## src/rtl/mem_access_ctrl_if.sv

```systemverilog
// ---------------------------------------------------------------------------
// mem_access_ctrl_if : request/grant/response bus between the load-store
//                      controller and the data memory
// Revision 1.0 - initial release
// ---------------------------------------------------------------------------
`default_nettype none

interface mem_access_ctrl_if;
    logic        mem_req;
    logic        mem_we;
    logic [31:0] mem_addr;
    logic [31:0] mem_wdata;
    logic [3:0]  mem_be;
    logic        mem_gnt;
    logic        mem_rvalid;
    logic [31:0] mem_rdata;

    modport master (
        output mem_req, mem_we, mem_addr, mem_wdata, mem_be,
        input  mem_gnt, mem_rvalid, mem_rdata
    );

    modport slave (
        input  mem_req, mem_we, mem_addr, mem_wdata, mem_be,
        output mem_gnt, mem_rvalid, mem_rdata
    );
endinterface

`default_nettype wire

```

## src/rtl/mem_access_ctrl.sv

```systemverilog
// ---------------------------------------------------------------------------
// mem_access_ctrl : load/store unit that formats, issues and times out a
//                   single outstanding data-memory access
// Revision 1.0 - initial release
// ---------------------------------------------------------------------------
`default_nettype none

module mem_access_ctrl #(
    parameter int TIMEOUT_CYCLES = 16
) (
    input  logic              clk,
    input  logic              n_rst,
    input  logic              MemRead,
    input  logic              MemWr,
    input  logic [2:0]        funct3,
    input  logic [31:0]       ALU_Out,
    input  logic [31:0]       rd2,
    mem_access_ctrl_if.master mem,
    output logic              stall,
    output logic [31:0]       load_data,
    output logic              load_valid,
    output logic              access_fault,
    output logic              timeout
);

    localparam logic [1:0] c_idle = 2'd0;
    localparam logic [1:0] c_req  = 2'd1;
    localparam logic [1:0] c_wait = 2'd2;
    localparam logic [1:0] c_resp = 2'd3;

    localparam logic [7:0] c_cnt_last = 8'(TIMEOUT_CYCLES - 1);

    logic [1:0]  r_state;
    logic [7:0]  r_cnt;
    logic [31:0] r_addr;
    logic [31:0] r_wdata;
    logic [3:0]  r_be;
    logic        r_we;
    logic [2:0]  r_funct3;
    logic [31:0] r_load_data;
    logic        r_load_ok;
    logic        r_fault;
    logic        r_timeout;

    logic        w_store;
    logic        w_any;
    logic        w_illegal;
    logic        w_misalign;
    logic        w_fault;
    logic        w_start;
    logic [31:0] w_wdata;
    logic [3:0]  w_be;
    logic [7:0]  w_lane_b;
    logic [15:0] w_lane_h;
    logic [31:0] w_ext;
    logic        w_at_limit;

    // MemRead wins when both are requested, so a store is only seen alone
    assign w_store    = MemWr & ~MemRead;
    assign w_any      = MemRead | MemWr;
    assign w_fault    = w_any & (w_illegal | w_misalign);
    assign w_start    = w_any & ~w_fault;
    assign w_at_limit = (r_cnt == c_cnt_last);

    always_comb begin
        w_illegal  = 1'b0;
        w_misalign = 1'b0;
        case (funct3)
            3'b000, 3'b100: w_misalign = 1'b0;
            3'b001, 3'b101: w_misalign = ALU_Out[0];
            3'b010:         w_misalign = |ALU_Out[1:0];
            default:        w_illegal  = 1'b1;
        endcase
        if (w_store && funct3[2]) begin
            w_illegal = 1'b1;
        end
    end

    always_comb begin
        w_wdata = 32'h0;
        w_be    = 4'b1111;
        if (w_store) begin
            case (funct3[1:0])
                2'b00: begin
                    w_wdata = {4{rd2[7:0]}};
                    w_be    = 4'b0001 << ALU_Out[1:0];
                end
                2'b01: begin
                    w_wdata = {2{rd2[15:0]}};
                    w_be    = ALU_Out[1] ? 4'b1100 : 4'b0011;
                end
                default: w_wdata = rd2;
            endcase
        end
    end

    always_comb begin
        case (r_addr[1:0])
            2'd1:    w_lane_b = mem.mem_rdata[15:8];
            2'd2:    w_lane_b = mem.mem_rdata[23:16];
            2'd3:    w_lane_b = mem.mem_rdata[31:24];
            default: w_lane_b = mem.mem_rdata[7:0];
        endcase
        w_lane_h = r_addr[1] ? mem.mem_rdata[31:16] : mem.mem_rdata[15:0];
        case (r_funct3)
            3'b000:  w_ext = {{24{w_lane_b[7]}}, w_lane_b};
            3'b100:  w_ext = {24'h0, w_lane_b};
            3'b001:  w_ext = {{16{w_lane_h[15]}}, w_lane_h};
            3'b101:  w_ext = {16'h0, w_lane_h};
            default: w_ext = mem.mem_rdata;
        endcase
    end

    always_ff @(posedge clk or negedge n_rst) begin
        if (!n_rst) begin
            r_state     <= c_idle;
            r_cnt       <= 8'h0;
            r_addr      <= 32'h0;
            r_wdata     <= 32'h0;
            r_be        <= 4'h0;
            r_we        <= 1'b0;
            r_funct3    <= 3'h0;
            r_load_data <= 32'h0;
            r_load_ok   <= 1'b0;
            r_fault     <= 1'b0;
            r_timeout   <= 1'b0;
        end else begin
            r_load_ok <= 1'b0;
            r_fault   <= 1'b0;
            r_timeout <= 1'b0;
            case (r_state)
                c_idle: begin
                    if (w_fault) begin
                        r_fault <= 1'b1;
                    end else if (w_start) begin
                        r_addr   <= ALU_Out;
                        r_wdata  <= w_wdata;
                        r_be     <= w_be;
                        r_we     <= w_store;
                        r_funct3 <= funct3;
                        r_cnt    <= 8'h0;
                        r_state  <= c_req;
                    end
                end
                c_req: begin
                    r_cnt <= r_cnt + 8'd1;
                    if (w_at_limit) begin
                        r_timeout   <= 1'b1;
                        r_load_data <= 32'h0;
                        r_state     <= c_resp;
                    end else if (mem.mem_gnt) begin
                        r_state <= c_wait;
                    end
                end
                c_wait: begin
                    r_cnt <= r_cnt + 8'd1;
                    // a response on the last allowed cycle still counts as completion
                    if (mem.mem_rvalid) begin
                        if (!r_we) begin
                            r_load_data <= w_ext;
                            r_load_ok   <= 1'b1;
                        end
                        r_state <= c_resp;
                    end else if (w_at_limit) begin
                        r_timeout   <= 1'b1;
                        r_load_data <= 32'h0;
                        r_state     <= c_resp;
                    end
                end
                default: r_state <= c_idle;
            endcase
        end
    end

    assign mem.mem_req   = (r_state == c_req);
    assign mem.mem_we    = r_we & (r_state == c_req);
    assign mem.mem_addr  = {r_addr[31:2], 2'b00};
    assign mem.mem_wdata = r_wdata;
    assign mem.mem_be    = r_be;

    // gated by n_rst so a request held during reset cannot raise stall
    assign stall = n_rst & (((r_state == c_idle) & w_start) |
                            (r_state == c_req) | (r_state == c_wait));

    assign load_data    = r_load_data;
    assign load_valid   = r_load_ok;
    assign access_fault = r_fault;
    assign timeout      = r_timeout;

endmodule

`default_nettype wire

```

## src/flat_wrapper.sv

```systemverilog
// flat-port wrapper written by rule: the top's interface ports become plain ports
module mem_access_ctrl_flat 
#(
    parameter int TIMEOUT_CYCLES = 16
)
  (clk, n_rst, MemRead, MemWr, funct3, ALU_Out, rd2, stall, load_data, load_valid, access_fault, timeout, mem_mem_req, mem_mem_we, mem_mem_addr, mem_mem_wdata, mem_mem_be, mem_mem_gnt, mem_mem_rvalid, mem_mem_rdata);
  mem_access_ctrl_if mem_i ();
  input  logic clk;
  input  logic n_rst;
  input  logic MemRead;
  input  logic MemWr;
  input  logic [2:0] funct3;
  input  logic [31:0] ALU_Out;
  input  logic [31:0] rd2;
  output logic stall;
  output logic [31:0] load_data;
  output logic load_valid;
  output logic access_fault;
  output logic timeout;
  output wire logic [$bits(mem_i.mem_req)-1:0] mem_mem_req;
  output wire logic [$bits(mem_i.mem_we)-1:0] mem_mem_we;
  output wire logic [$bits(mem_i.mem_addr)-1:0] mem_mem_addr;
  output wire logic [$bits(mem_i.mem_wdata)-1:0] mem_mem_wdata;
  output wire logic [$bits(mem_i.mem_be)-1:0] mem_mem_be;
  input wire logic [$bits(mem_i.mem_gnt)-1:0] mem_mem_gnt;
  input wire logic [$bits(mem_i.mem_rvalid)-1:0] mem_mem_rvalid;
  input wire logic [$bits(mem_i.mem_rdata)-1:0] mem_mem_rdata;
  assign mem_mem_req = mem_i.mem_req;
  assign mem_mem_we = mem_i.mem_we;
  assign mem_mem_addr = mem_i.mem_addr;
  assign mem_mem_wdata = mem_i.mem_wdata;
  assign mem_mem_be = mem_i.mem_be;
  assign mem_i.mem_gnt = mem_mem_gnt;
  assign mem_i.mem_rvalid = mem_mem_rvalid;
  assign mem_i.mem_rdata = mem_mem_rdata;
  mem_access_ctrl #(.TIMEOUT_CYCLES(TIMEOUT_CYCLES)) u_core (.clk(clk), .n_rst(n_rst), .MemRead(MemRead), .MemWr(MemWr), .funct3(funct3), .ALU_Out(ALU_Out), .rd2(rd2), .mem(mem_i), .stall(stall), .load_data(load_data), .load_valid(load_valid), .access_fault(access_fault), .timeout(timeout));
endmodule
```

## config.mk

```make
export PLATFORM = ihp-sg13g2
export DESIGN_NAME = mem_access_ctrl_flat
export DESIGN_NICKNAME = d
export VERILOG_FILES = /design/src/rtl/mem_access_ctrl_if.sv /design/src/rtl/mem_access_ctrl.sv /design/src/flat_wrapper.sv
export SDC_FILE = /design/constraint.sdc
export NUM_CORES = 1
export LEC_CHECK = 0
export ABC_CLOCK_PERIOD_IN_PS = 3110
export BUFFER_PORTS_ARGS = -buffer_cell sg13g2_buf_2
export CAP_MARGIN = 5
export CELL_PAD_IN_SITES_DETAIL_PLACEMENT = 2
export CELL_PAD_IN_SITES_GLOBAL_PLACEMENT = 2
export CORE_ASPECT_RATIO = 0.8
export CORE_MARGIN = 25
export CORE_UTILIZATION = 38
export CTS_CLUSTER_SIZE = 6
export DETAILED_ROUTE_END_ITERATION = 6
export GPL_TIMING_DRIVEN = 1
export PLACE_DENSITY_LB_ADDON = 0.1
export SLEW_MARGIN = 20
export SYNTH_ARGS = -nofsm -noshare
export SYNTH_HDL_FRONTEND = slang
export SYNTH_SLANG_ARGS = --single-unit
```

## constraint.sdc

```tcl
create_clock -name clk -period 3.11 [get_ports clk]
set_input_delay 0.622 -clock clk [delete_from_list [all_inputs] [get_ports clk]]
set_output_delay 0.622 -clock clk [all_outputs]
set_load 0.01 [all_outputs]
```

==> results of run 1 <==
## power breakdown
group	switching (mW)	total, mW	internal, mW
logic	1.09	2.02	0.932
clock network	0.610	2.14	1.53
registers	0.257	3.19	2.93
## registers in the layout (all words and copies together) (netlist names)
signal,cells
u_core.mem.mem_be,4
u_core.r_cnt,8
u_core.r_funct3,3
u_core.access_fault,1
u_core.mem.mem_wdata,32
u_core.load_valid,1
u_core.r_we,1
u_core.r_state,2
u_core.timeout,1
u_core.load_data,32
u_core.r_addr,32
## kinds of logic after synthesis
logic type	synth area share [%]
buf+inv	12.3
compound gates	12.8
xor+xnor	0.843
mux	12.7
other cells	0.0602
simple gates	13.7
flops	47.6
## worst max-delay path, stage by stage
cell and delay (ns):
sg13g2_buf_2 0.09, sg13g2_nor3_2 0.13, sg13g2_or2_1 0.13, sg13g2_nand3b_1 0.10
sg13g2_a21oi_1 0.09, sg13g2_buf_2 0.11
## per-stage QoR
| stage | hold slack [ns] | util (%) | setup slack [ns] | cell area (sq um) |
|---|---|---|---|---|
| final | 0.314 | 48.5 | 1.21 | 14900 |
| after global routing | 0.324 | 48.5 | 1.11 | 14900 |
| after CTS | 0.318 | 48.5 | 1.18 | 14900 |
| after detailed placement | 0.309 | 43.4 | 0.832 | 13300 |
| after global placement | 0.302 | 43.4 | 0.968 | 13300 |
| after floorplan | 0.289 | - | 1.39 | 12100 |
## cells in the mapped netlist (12+ instances only)
library cell,number
sg13g2_a21oi_1,35
sg13g2_a221oi_1,33
sg13g2_o21ai_1,35
sg13g2_nand2_1,53
sg13g2_buf_1,55
sg13g2_a21o_1,24
sg13g2_mux2_1,82
sg13g2_inv_1,54
sg13g2_buf_8,12
sg13g2_nor2b_1,22
sg13g2_nand2b_1,12
sg13g2_nor3_1,24
sg13g2_nor2_1,19
sg13g2_dfrbpq_1,117
sg13g2_and2_1,27
## worst paths after layout
kind | to | slack (ns) | cells past startpoint
worst max-delay path | stall | 1.21 | 6
worst min-delay path | u_core.mem.mem_wdata[7] | 0.31 | 1
worst max register to register | u_core.load_data[10] | 1.47 | 7
worst min register to register | u_core.mem.mem_wdata[7] | 0.31 | 1
max in group asynchronous | u_core.load_data[12] | 1.70 | 5
min in group asynchronous | u_core.mem.mem_wdata[16] | 0.53 | 1
## per-layer routing
metal / up-vias / part of all wire [%]
Metal2: 2700 / 52
Metal1: 2877 / -
Metal5: - / 0
Metal4: 0 / 0.70
Metal3: 43 / 47
## cell type report
class	count	area [sq um]	area share, %
tie	2	14.5	0.0974
clock inverter	11	59.9	0.402
sequential	117	5730	38.4
clock buffer	49	1500	10.1
multi-input combinational	415	4820	32.4
inverter	54	294	1.97
timing repair buffer	289	2480	16.6
## cell usage in the layout (no fill, tap or decap), types with 2 or more instances in the layout
cell,instances
sg13g2_buf_1,78
sg13g2_nor2b_2,2
sg13g2_and2_1,27
sg13g2_buf_8,33
sg13g2_nor3_1,24
sg13g2_a22oi_1,11
sg13g2_dfrbpq_1,117
sg13g2_inv_1,65
sg13g2_nor3_2,2
sg13g2_nand2b_1,12
sg13g2_nor2b_1,22
sg13g2_a21oi_1,35
sg13g2_nand3_1,3
sg13g2_o21ai_1,35
sg13g2_buf_16,16
sg13g2_buf_2,211
sg13g2_nand4_1,2
sg13g2_or3_1,10
sg13g2_xor2_1,6
sg13g2_nand2_1,53
sg13g2_a221oi_1,33
sg13g2_tielo,2
sg13g2_nor2_1,19
sg13g2_mux2_1,82
sg13g2_nor2_2,2
sg13g2_a21o_1,24
sg13g2_or2_1,4
==> metrics.txt, run 1 <==
# TYPE chip_impl_metric gauge
chip_impl_metric{name="max_cap_violations",unit=""} 0
chip_impl_metric{name="max_clock_freq",unit="MHz"} 527
chip_impl_metric{name="die_area",unit="sq mm"} 0.0521
chip_impl_info{name="cp-end-kind",value="output port"} 1
chip_impl_metric{name="layout-drive-gt1-share",unit="%"} 28.6
chip_impl_metric{name="antenna_cells_inserted",unit=""} 0
chip_impl_metric{name="clock_sinks",unit=""} 117
chip_impl_metric{name="area_growth_syn_to_layout",unit="%"} 23.7
chip_impl_info{name="cts_tree",value="done"} 1
chip_impl_metric{name="post_cts_resized",unit=""} 0
chip_impl_metric{name="grt_use_metal3",unit="%"} 14.5
chip_impl_metric{name="setup_viol_count_final",unit=""} 0
chip_impl_info{name="startpoint_type",value="input port"} 1
chip_impl_metric{name="slew_violations",unit=""} 0
chip_impl_info{name="grt-busiest-layer",value="Metal2"} 1
chip_impl_metric{name="drt-vias-per-instance",unit=""} 6.00
chip_impl_info{name="violated_checks",value="fanout limit"} 1
chip_impl_metric{name="power_density",unit="mW/mm^2"} 493
chip_impl_metric{name="grt.metal2_usage",unit="%"} 20.1
chip_impl_metric{name="antenna_violating_nets_remaining",unit=""} 0
chip_impl_metric{name="gp_congestion",unit=""} 0.550
chip_impl_metric{name="critPathMaxFanout",unit=""} 4
chip_impl_metric{name="grt.overflow.total",unit=""} 0
chip_impl_metric{name="worst_ir_drop_vdd",unit="uV"} 7180
chip_impl_info{name="timing.hold.worst.start",value="u_core.mem.mem_wdata[7]"} 1
chip_impl_metric{name="route.metal4.wl",unit="microns"} 238
chip_impl_metric{name="fp-row-count",unit=""} 41
chip_impl_metric{name="final_min_period_over_clock_period",unit="%"} 61.0
chip_impl_metric{name="design.core.area",unit="sq mm"} 0.0307
chip_impl_metric{name="synth.yosys.warnings",unit=""} 1
chip_impl_metric{name="grtUsagemetal4",unit="%"} 0.0245
chip_impl_metric{name="power.leakage",unit="nW"} 1070
chip_impl_info{name="synth_top_cells_by_area",value="sg13g2_dfrbpq_1 (48%), sg13g2_mux2_1 (12%), sg13g2_a221oi_1 (4.0%), sg13g2_buf_1 (3.3%), sg13g2_nand2_1 (3.2%)"} 1
chip_impl_metric{name="route.layer.metal2.wl",unit="microns"} 17800
chip_impl_info{name="worst_r2r_startpoint",value="u_core.r_state[1]"} 1
chip_impl_info{name="path_class",value="input port to output port"} 1
chip_impl_info{name="postSynth.topFlopCell",value="sg13g2_dfrbpq_1"} 1
chip_impl_metric{name="drtIter0Drc",unit=""} 309
chip_impl_metric{name="drc_violation_count_after_routing",unit=""} 0
chip_impl_metric{name="period_needed",unit="ns"} 1.90
chip_impl_metric{name="timing.slew.headroom",unit="%"} 84.2
chip_impl_info{name="cts.root.buffer_cell",value="sg13g2_buf_8"} 1
chip_impl_metric{name="h-tree-depth",unit=""} 5
chip_impl_metric{name="initial_utilization",unit="%"} 39.2
chip_impl_metric{name="power",unit="mW"} 7.35
chip_impl_metric{name="clk_transition_reported_paths",unit="ns"} 0.02
chip_impl_metric{name="synth_sequential_area_ratio",unit="%"} 47.6
chip_impl_metric{name="num-fill-cells",unit=""} 1953
chip_impl_info{name="hold_path.class",value="flip-flop to flip-flop"} 1
chip_impl_metric{name="netlist.area_leader.share",unit="%"} 47.6
chip_impl_metric{name="timing.final.hold_violations",unit=""} 0
chip_impl_metric{name="i_o_pins",unit=""} 211
chip_impl_metric{name="globalRouteTotalUtil",unit="%"} 8.53
chip_impl_metric{name="routed_wire_per_std_cell",unit="microns"} 36.3
chip_impl_metric{name="postSynthCellCount",unit=""} 676
chip_impl_metric{name="route.metal3.wl",unit="microns"} 16000
chip_impl_metric{name="die_height",unit="microns"} 209
chip_impl_metric{name="drv_fanout",unit=""} 1
chip_impl_metric{name="max-clock-path-buffers",unit=""} 3
chip_impl_metric{name="totalNegativeSetupSlack",unit="ns"} 0
chip_impl_metric{name="cp_data_required_time",unit="ns"} 2.49
chip_impl_metric{name="first_global_vias",unit=""} 6520
chip_impl_metric{name="synthDistinctLibCells",unit=""} 35
chip_impl_metric{name="final_net_count",unit=""} 1033
chip_impl_metric{name="worst_pin_slew",unit="ns"} 0.396
chip_impl_metric{name="portBuffers",unit=""} 208
chip_impl_metric{name="post-place-cells",unit=""} 877
chip_impl_metric{name="detailedRoute.firstPassIterationCount",unit=""} 4
chip_impl_metric{name="place_hpwl",unit="microns"} 27600
chip_impl_metric{name="arrival",unit="ns"} 1.27
chip_impl_metric{name="number_of_cts_inserted_buffers",unit=""} 49
chip_impl_info{name="startpoint",value="funct3[0]"} 1
chip_impl_metric{name="synth_seq_cells",unit=""} 117
chip_impl_info{name="grt_setup_unrepaired",value="false"} 1
chip_impl_metric{name="final_cells",unit=""} 937
chip_impl_metric{name="avgSynthCellArea",unit="sq um"} 17.8
chip_impl_metric{name="fin_worst_skew",unit="ns"} 0.00622
chip_impl_metric{name="via_count",unit=""} 5620
chip_impl_metric{name="grt_start_max_net_pins",unit=""} 17
chip_impl_metric{name="initial_antenna_violation_count",unit=""} 0
chip_impl_metric{name="insertion_delay",unit="ns"} 0.37
chip_impl_metric{name="grt_first_pass_wirelength",unit="microns"} 50000
chip_impl_metric{name="netlist_area",unit="sq mm"} 0.0120
chip_impl_metric{name="drt_wl_total",unit="microns"} 34100
chip_impl_info{name="top_cell_type_by_total_area_after_synthesis",value="sg13g2_dfrbpq_1"} 1
chip_impl_metric{name="tapcell.inserted",unit=""} 0
chip_impl_metric{name="cts_hold_buf",unit=""} 0
chip_impl_metric{name="postCtsSetupRepairBufs",unit=""} 0
chip_impl_metric{name="die_width",unit="microns"} 249
chip_impl_info{name="status",value="finished with violations"} 1
Note: power is estimated with default switching activity, not from simulation.
==> run 2, diff against run 1 <==
--- a/config.mk
+++ b/config.mk
@@ -5,14 +5,14 @@
 export SDC_FILE = /design/constraint.sdc
 export NUM_CORES = 1
 export LEC_CHECK = 0
-export ABC_CLOCK_PERIOD_IN_PS = 3110
+export ABC_CLOCK_PERIOD_IN_PS = 1800
 export BUFFER_PORTS_ARGS = -buffer_cell sg13g2_buf_2
 export CAP_MARGIN = 5
 export CELL_PAD_IN_SITES_DETAIL_PLACEMENT = 2
 export CELL_PAD_IN_SITES_GLOBAL_PLACEMENT = 2
 export CORE_ASPECT_RATIO = 0.8
 export CORE_MARGIN = 25
-export CORE_UTILIZATION = 38
+export CORE_UTILIZATION = 35
 export CTS_CLUSTER_SIZE = 6
 export DETAILED_ROUTE_END_ITERATION = 6
 export GPL_TIMING_DRIVEN = 1
==> constraint.sdc (replaced) <==
create_clock -name clk -period 1.8 [get_ports clk]
set_input_delay 0.36 -clock clk [delete_from_list [all_inputs] [get_ports clk]]
set_output_delay 0.36 -clock clk [all_outputs]
set_load 0.01 [all_outputs]
==> run 2 against run 1 <==
Die area grew 6.7%. Largest power group unchanged. Global-route usage shrank 0.34 points. Via count grew 1.3%. The run still ends with fanout limit unresolved.
==> metrics.txt, run 2 (synthesized netlist as in run 1, its figures left out) <==
# TYPE chip_impl_metric gauge
chip_impl_metric{name="power.leakage",unit="nW"} 1250
chip_impl_metric{name="fin_worst_hold_slack",unit="ns"} 0.179
chip_impl_info{name="worst_r2r_startpoint",value="u_core.r_state[0]"} 1
chip_impl_info{name="grt_setup_unrepaired",value="false"} 1
chip_impl_info{name="layout_commonest_cell",value="sg13g2_buf_2"} 1
chip_impl_metric{name="i_o_pins",unit=""} 211
chip_impl_metric{name="number_of_cts_inserted_buffers",unit=""} 49
chip_impl_metric{name="rrSetupSlack",unit="ns"} 0.33
chip_impl_metric{name="first_global_vias",unit=""} 6467
chip_impl_metric{name="die_width",unit="microns"} 257
chip_impl_metric{name="drt_wl_total",unit="microns"} 34500
chip_impl_info{name="worst_path_max_delay_cell",value="sg13g2_dfrbpq_1"} 1
chip_impl_metric{name="timing.hold.worst_path_depth",unit=""} 2
chip_impl_metric{name="setup_viol_count_final",unit=""} 0
chip_impl_metric{name="antenna_cells_inserted",unit=""} 0
chip_impl_metric{name="h-tree-depth",unit=""} 5
chip_impl_metric{name="arrival",unit="ns"} 1.18
chip_impl_metric{name="clk_transition_reported_paths",unit="ns"} 0.02
chip_impl_metric{name="grt.overflow.total",unit=""} 0
chip_impl_info{name="cp-end-kind",value="output port"} 1
chip_impl_metric{name="max_clock_freq",unit="MHz"} 650
chip_impl_metric{name="power_density",unit="mW/mm^2"} 851
chip_impl_metric{name="detailedRoute.firstPassIterationCount",unit=""} 4
chip_impl_metric{name="die_height",unit="microns"} 216
chip_impl_metric{name="cp_data_required_time",unit="ns"} 1.44
chip_impl_metric{name="initial_utilization",unit="%"} 35.8
chip_impl_metric{name="final_min_period_over_clock_period",unit="%"} 85.4
chip_impl_metric{name="design.core.area",unit="sq mm"} 0.0336
chip_impl_metric{name="layout-drive-gt1-share",unit="%"} 28.8
chip_impl_info{name="worst_hold_path.endpoint",value="u_core.r_addr[23]"} 1
chip_impl_info{name="path_class",value="flip-flop to output port"} 1
chip_impl_metric{name="portBuffers",unit=""} 208
chip_impl_metric{name="fin_worst_skew",unit="ns"} 0.0152
chip_impl_metric{name="final_core_utilization",unit="%"} 44.7
chip_impl_metric{name="postCtsSetupRepairBufs",unit=""} 0
chip_impl_metric{name="globalRouteTotalUtil",unit="%"} 8.19
chip_impl_info{name="critical_path.cell_chain",value="nor2b_2 -> nor2_1 -> a21oi_1 -> buf_2"} 1
chip_impl_metric{name="die_area",unit="sq mm"} 0.0556
chip_impl_info{name="final_cell_mix",value="sg13g2_buf_2 (211), sg13g2_dfrbpq_1 (117), sg13g2_buf_1 (83)"} 1
chip_impl_info{name="hold_path.class",value="input port to flip-flop"} 1
chip_impl_metric{name="tapcell.inserted",unit=""} 0
chip_impl_metric{name="worst_path_largest_cell_delay",unit="ns"} 0.25
chip_impl_metric{name="ff2ff_path_depth",unit=""} 6
chip_impl_info{name="violated_checks",value="fanout limit"} 1
chip_impl_metric{name="area_growth_syn_to_layout",unit="%"} 24.8
chip_impl_metric{name="place_hpwl",unit="microns"} 28200
chip_impl_metric{name="antenna_violating_nets_remaining",unit=""} 0
chip_impl_metric{name="gp_congestion",unit=""} 0.560
chip_impl_metric{name="fp-row-count",unit=""} 43
chip_impl_info{name="timing.hold.worst.start",value="ALU_Out[23]"} 1
chip_impl_metric{name="power",unit="mW"} 12.8
chip_impl_metric{name="timing.final.hold_violations",unit=""} 0
chip_impl_metric{name="worst_pin_slew",unit="ns"} 0.403
chip_impl_metric{name="drt-vias-per-instance",unit=""} 6.01
chip_impl_metric{name="drtIter0Drc",unit=""} 257
chip_impl_info{name="reg2reg_to",value="u_core.load_data[5]"} 1
chip_impl_metric{name="drc_violation_count_after_routing",unit=""} 0
chip_impl_metric{name="critPathMaxFanout",unit=""} 6
chip_impl_metric{name="period_needed",unit="ns"} 1.54
chip_impl_metric{name="clock_sinks",unit=""} 117
chip_impl_metric{name="max_cap_violations",unit=""} 0
chip_impl_metric{name="final_net_count",unit=""} 1043
chip_impl_metric{name="initial_antenna_violation_count",unit=""} 0
chip_impl_metric{name="post_cts_resized",unit=""} 0
chip_impl_metric{name="totalNegativeSetupSlack",unit="ns"} 0
chip_impl_metric{name="cts_hold_buf",unit=""} 0
chip_impl_metric{name="grt_start_max_net_pins",unit=""} 17
chip_impl_metric{name="insertion_delay",unit="ns"} 0.37
chip_impl_metric{name="via_count",unit=""} 5691
chip_impl_info{name="cts_tree",value="done"} 1
chip_impl_metric{name="worst_ir_drop_vdd",unit="uV"} 9250
chip_impl_metric{name="timing.slew.headroom",unit="%"} 83.9
chip_impl_metric{name="routed_wire_per_std_cell",unit="microns"} 36.4
chip_impl_metric{name="grt_first_pass_wirelength",unit="microns"} 50500
chip_impl_info{name="cts.root.buffer_cell",value="sg13g2_buf_8"} 1
chip_impl_info{name="status",value="finished with violations"} 1
chip_impl_metric{name="drv_fanout",unit=""} 1
chip_impl_info{name="startpoint_type",value="flip-flop"} 1
chip_impl_metric{name="slew_violations",unit=""} 0
chip_impl_metric{name="max-clock-path-buffers",unit=""} 3
## run 2: changes by cell type in the layout (fill, tap and decap cells not counted), sizes merged
cell	delta
buf	+10
## run 2: critical path, delay by kind of cell, from the launching register on
kind | cells | cell delay (ns)
AO/OA/AOI/OAI | 1 | 0.10
flip-flops | 1 | 0.25
buffers and inverters | 1 | 0.12
AND/OR/NAND/NOR | 2 | 0.35
## run 2: worst max path at each step
stage / depth (start not counted) / slack [ns] / start / end
6_report: 4 / 0.26 / u_core.r_state[0] / stall
5_1_grt: 4 / 0.17 / u_core.r_state[0] / stall
4_1_cts: 4 / 0.23 / u_core.r_state[0] / stall
3_5_place_dp: 8 / 0.17 / ALU_Out[0] / u_core.r_addr[21]
3_3_place_gp: 8 / 0.24 / ALU_Out[0] / u_core.r_addr[20]
2_1_floorplan: 7 / 0.54 / funct3[0] / u_core.r_funct3[0]
## run 2: per-stage QoR
step                      setup slack (ns)  area (sq um)  cells
after global placement               0.236         13500    887
after floorplan                      0.545         12100    677
final                                0.262         15000    947
after global routing                 0.170         15000    947
after detailed placement             0.169         13500    887
after CTS                            0.231         15000    947
## run 2: power breakdown
| part | total (mW) | internal (mW) | switching, mW |
|---|---|---|---|
| Clock | 3.72 | 2.65 | 1.07 |
| Combinational | 3.51 | 1.65 | 1.86 |
| Sequential | 5.57 | 5.07 | 0.499 |
| Total | 12.8 | 9.37 | 3.42 |
## run 2: final cells by class
class / count / area [sq um]
clock buffers: 49 / 1500
fillers: 2181 / 18600
flip-flops and latches: 117 / 5730
clock inverters: 11 / 59.9
multi-input cells: 415 / 4820
repair buffers: 299 / 2620
inverters: 54 / 294
tie cells: 2 / 14.5
## run 2: per-layer routing
metal	vias up	wire, microns	global-route usage [%]
Metal1	2911	-	-
Metal4	2	234	0
Metal3	45	15700	13.5
Metal5	-	19	0
Metal2	2733	18600	20.0
==> run 3, diff against run 2 <==
--- a/config.mk
+++ b/config.mk
@@ -6,7 +6,7 @@
 export NUM_CORES = 1
 export LEC_CHECK = 0
 export ABC_CLOCK_PERIOD_IN_PS = 1800
-export BUFFER_PORTS_ARGS = -buffer_cell sg13g2_buf_2
+export BUFFER_PORTS_ARGS = -buffer_cell sg13g2_buf_1
 export CAP_MARGIN = 5
 export CELL_PAD_IN_SITES_DETAIL_PLACEMENT = 2
 export CELL_PAD_IN_SITES_GLOBAL_PLACEMENT = 2
==> run 3 against run 2 <==
The flow still finishes with violations (fanout limit). First-iteration DRC count up 9.7%. Global-route usage about the same. Non-clock buffer count down 5. Cell area down 2.9%. Register-to-register slack better by 0.03 ns. Via count down 1.9%. Clock skew down 0.0067 ns. Clock power about the same. Setup slack better by 0.037 ns. Sequential power about the same. Sequential share of layout area up 1.1 points. Total power down 2.2%.
==> metrics.txt, run 3 (synthesized netlist as in run 1, its figures left out) <==
# TYPE chip_impl_metric gauge
chip_impl_info{name="status",value="finished with violations"} 1
chip_impl_info{name="violated_checks",value="fanout limit"} 1
chip_impl_metric{name="gp_congestion",unit=""} 0.557
chip_impl_metric{name="post-place-cells",unit=""} 882
chip_impl_metric{name="initial_antenna_violation_count",unit=""} 0
chip_impl_metric{name="design.core.area",unit="sq mm"} 0.0336
chip_impl_metric{name="critical_path.n_buffers_inverters",unit=""} 1
chip_impl_metric{name="detailedRoute.firstPassIterationCount",unit=""} 4
chip_impl_metric{name="first_global_vias",unit=""} 6464
chip_impl_metric{name="post_cts_resized",unit=""} 0
chip_impl_metric{name="antenna_cells_inserted",unit=""} 0
chip_impl_metric{name="num-fill-cells",unit=""} 2204
chip_impl_metric{name="cts_hold_buf",unit=""} 0
chip_impl_metric{name="max_cap_violations",unit=""} 0
chip_impl_metric{name="fin_worst_skew",unit="ns"} 0.00845
chip_impl_metric{name="final_cells",unit=""} 942
chip_impl_info{name="worst_path_max_delay_cell",value="sg13g2_dfrbpq_1"} 1
chip_impl_info{name="final_cell_mix",value="sg13g2_buf_1 (285), sg13g2_dfrbpq_1 (117), sg13g2_mux2_1 (82)"} 1
chip_impl_metric{name="area_growth_syn_to_layout",unit="%"} 21.3
chip_impl_info{name="critical_path.cell_chain",value="nor2b_2 -> nor2_1 -> a21oi_1 -> buf_1"} 1
chip_impl_info{name="path_class",value="flip-flop to output port"} 1
chip_impl_metric{name="die_width",unit="microns"} 257
chip_impl_metric{name="grt_first_pass_wirelength",unit="microns"} 50400
chip_impl_metric{name="worst_ir_drop_vdd",unit="uV"} 14200
chip_impl_info{name="cp-end-kind",value="output port"} 1
chip_impl_metric{name="power_density",unit="mW/mm^2"} 857
chip_impl_metric{name="totalNegativeSetupSlack",unit="ns"} 0
chip_impl_metric{name="fin_worst_hold_slack",unit="ns"} 0.180
chip_impl_metric{name="number_of_cts_inserted_buffers",unit=""} 49
chip_impl_metric{name="clk_transition_reported_paths",unit="ns"} 0.02
chip_impl_info{name="timing.critical_path.max_delay_family",value="simple AND/OR/NAND/NOR gates"} 1
chip_impl_metric{name="critPathMaxFanout",unit=""} 6
chip_impl_metric{name="fin_ws",unit="ns"} 0.299
chip_impl_metric{name="fp-row-count",unit=""} 43
chip_impl_metric{name="clock_sinks",unit=""} 117
chip_impl_metric{name="initial_utilization",unit="%"} 35.8
chip_impl_metric{name="grt.overflow.total",unit=""} 0
chip_impl_metric{name="portBuffers",unit=""} 208
chip_impl_metric{name="antenna_violating_nets_remaining",unit=""} 0
chip_impl_metric{name="place_hpwl",unit="microns"} 28100
chip_impl_metric{name="worst_pin_slew",unit="ns"} 0.447
chip_impl_metric{name="max-clock-path-buffers",unit=""} 3
chip_impl_info{name="startpoint_type",value="flip-flop"} 1
chip_impl_metric{name="multi_input_comb_area",unit="sq mm"} 0.00482
chip_impl_metric{name="setup_viol_count_final",unit=""} 0
chip_impl_metric{name="power",unit="mW"} 12.5
chip_impl_metric{name="drt_wl_total",unit="microns"} 34300
chip_impl_metric{name="power.leakage",unit="nW"} 1260
chip_impl_metric{name="max_clock_freq",unit="MHz"} 666
chip_impl_metric{name="drv_fanout",unit=""} 1
chip_impl_metric{name="routed_wire_per_std_cell",unit="microns"} 36.4
chip_impl_metric{name="final_core_utilization",unit="%"} 43.5
chip_impl_metric{name="pre_cts_slack",unit="ns"} 0.0836
chip_impl_metric{name="post-route-cell-area",unit="sq mm"} 0.0146
chip_impl_metric{name="arrival",unit="ns"} 1.14
chip_impl_metric{name="route.metal4.wl",unit="microns"} 166
chip_impl_metric{name="drc_violation_count_after_routing",unit=""} 0
chip_impl_info{name="layout_commonest_cell",value="sg13g2_buf_1"} 1
chip_impl_metric{name="die_height",unit="microns"} 216
chip_impl_metric{name="placedInstanceArea",unit="sq mm"} 0.0130
chip_impl_metric{name="final-seq-area",unit="sq mm"} 0.00573
chip_impl_metric{name="timing.final.hold_violations",unit=""} 0
chip_impl_metric{name="postCtsSetupRepairBufs",unit=""} 0
chip_impl_metric{name="die_area",unit="sq mm"} 0.0556
chip_impl_metric{name="period_needed",unit="ns"} 1.50
chip_impl_metric{name="tapcell.inserted",unit=""} 0
chip_impl_metric{name="timing.slew.headroom",unit="%"} 82.2
chip_impl_metric{name="drtIter0Drc",unit=""} 282
chip_impl_metric{name="insertion_delay",unit="ns"} 0.37
chip_impl_metric{name="grt_start_max_net_pins",unit=""} 17
chip_impl_info{name="cts_tree",value="done"} 1
chip_impl_info{name="grt_setup_unrepaired",value="false"} 1
chip_impl_metric{name="globalRouteTotalUtil",unit="%"} 8.15
chip_impl_metric{name="cp_data_required_time",unit="ns"} 1.44
chip_impl_metric{name="slew_violations",unit=""} 0
chip_impl_metric{name="final_min_period_over_clock_period",unit="%"} 83.4
chip_impl_metric{name="route.metal3.wl",unit="microns"} 15500
chip_impl_metric{name="worst_path_largest_cell_delay",unit="ns"} 0.26
chip_impl_metric{name="final_net_count",unit=""} 1038
chip_impl_info{name="hold_path.class",value="input port to flip-flop"} 1
chip_impl_metric{name="i_o_pins",unit=""} 211
chip_impl_metric{name="via_count",unit=""} 5581
chip_impl_info{name="cts.root.buffer_cell",value="sg13g2_buf_8"} 1
chip_impl_metric{name="h-tree-depth",unit=""} 5
chip_impl_metric{name="layout-drive-gt1-share",unit="%"} 7.01
chip_impl_metric{name="route.layer.metal2.wl",unit="microns"} 18600
chip_impl_metric{name="drt-vias-per-instance",unit=""} 5.92
-- run 3: cell types whose count changed in the layout (fill, tap and decap cells not counted), sizes merged --
cell	delta
buf	-5
-- run 3: area by class of cell --
cell class | count | share of cell area, %
flip-flops and latches | 117 | 39.2
tie cells | 2 | 0.0993
inverters | 54 | 2.01
clock inverters | 11 | 0.410
multi-input cells | 415 | 33.0
repair buffers | 294 | 15.0
clock buffers | 49 | 10.3
-- run 3: final timing paths --
check,start,end,slack [ns],cells past startpoint
worst max-delay path,u_core.r_state[0],stall,0.30,4
worst min-delay path,ALU_Out[7],u_core.r_addr[7],0.18,2
worst max register to register,u_core.r_cnt[1],u_core.load_data[16],0.36,6
worst min register to register,u_core.r_addr[21],u_core.r_addr[21],0.31,1
max in group asynchronous,n_rst,u_core.r_addr[5],0.81,4
min in group asynchronous,n_rst,u_core.mem.mem_wdata[16],0.42,2
-- run 3: routing by layer --
layer / up-vias / track usage (%) / part of all wire (%)
Metal5: - / 0 / 0
Metal1: 2890 / - / -
Metal2: 2661 / 19.9 / 54
Metal3: 30 / 13.3 / 45
Metal4: 0 / 0.0717 / 0.48
-- run 3: where the power goes --
group	internal [mW]	total [mW]	switching, mW
Combinational	1.41	3.27	1.86
Clock	2.65	3.71	1.06
Sequential	5.07	5.54	0.473
-- run 3: worst register-to-register path, stage by stage, from the launching register on --
cell             delay (ns)
sg13g2_dfrbpq_1        0.22
sg13g2_and4_1          0.22
sg13g2_and2_1          0.24
sg13g2_buf_1           0.18
sg13g2_buf_1           0.20
sg13g2_a221oi_1        0.13
sg13g2_a21o_1          0.14
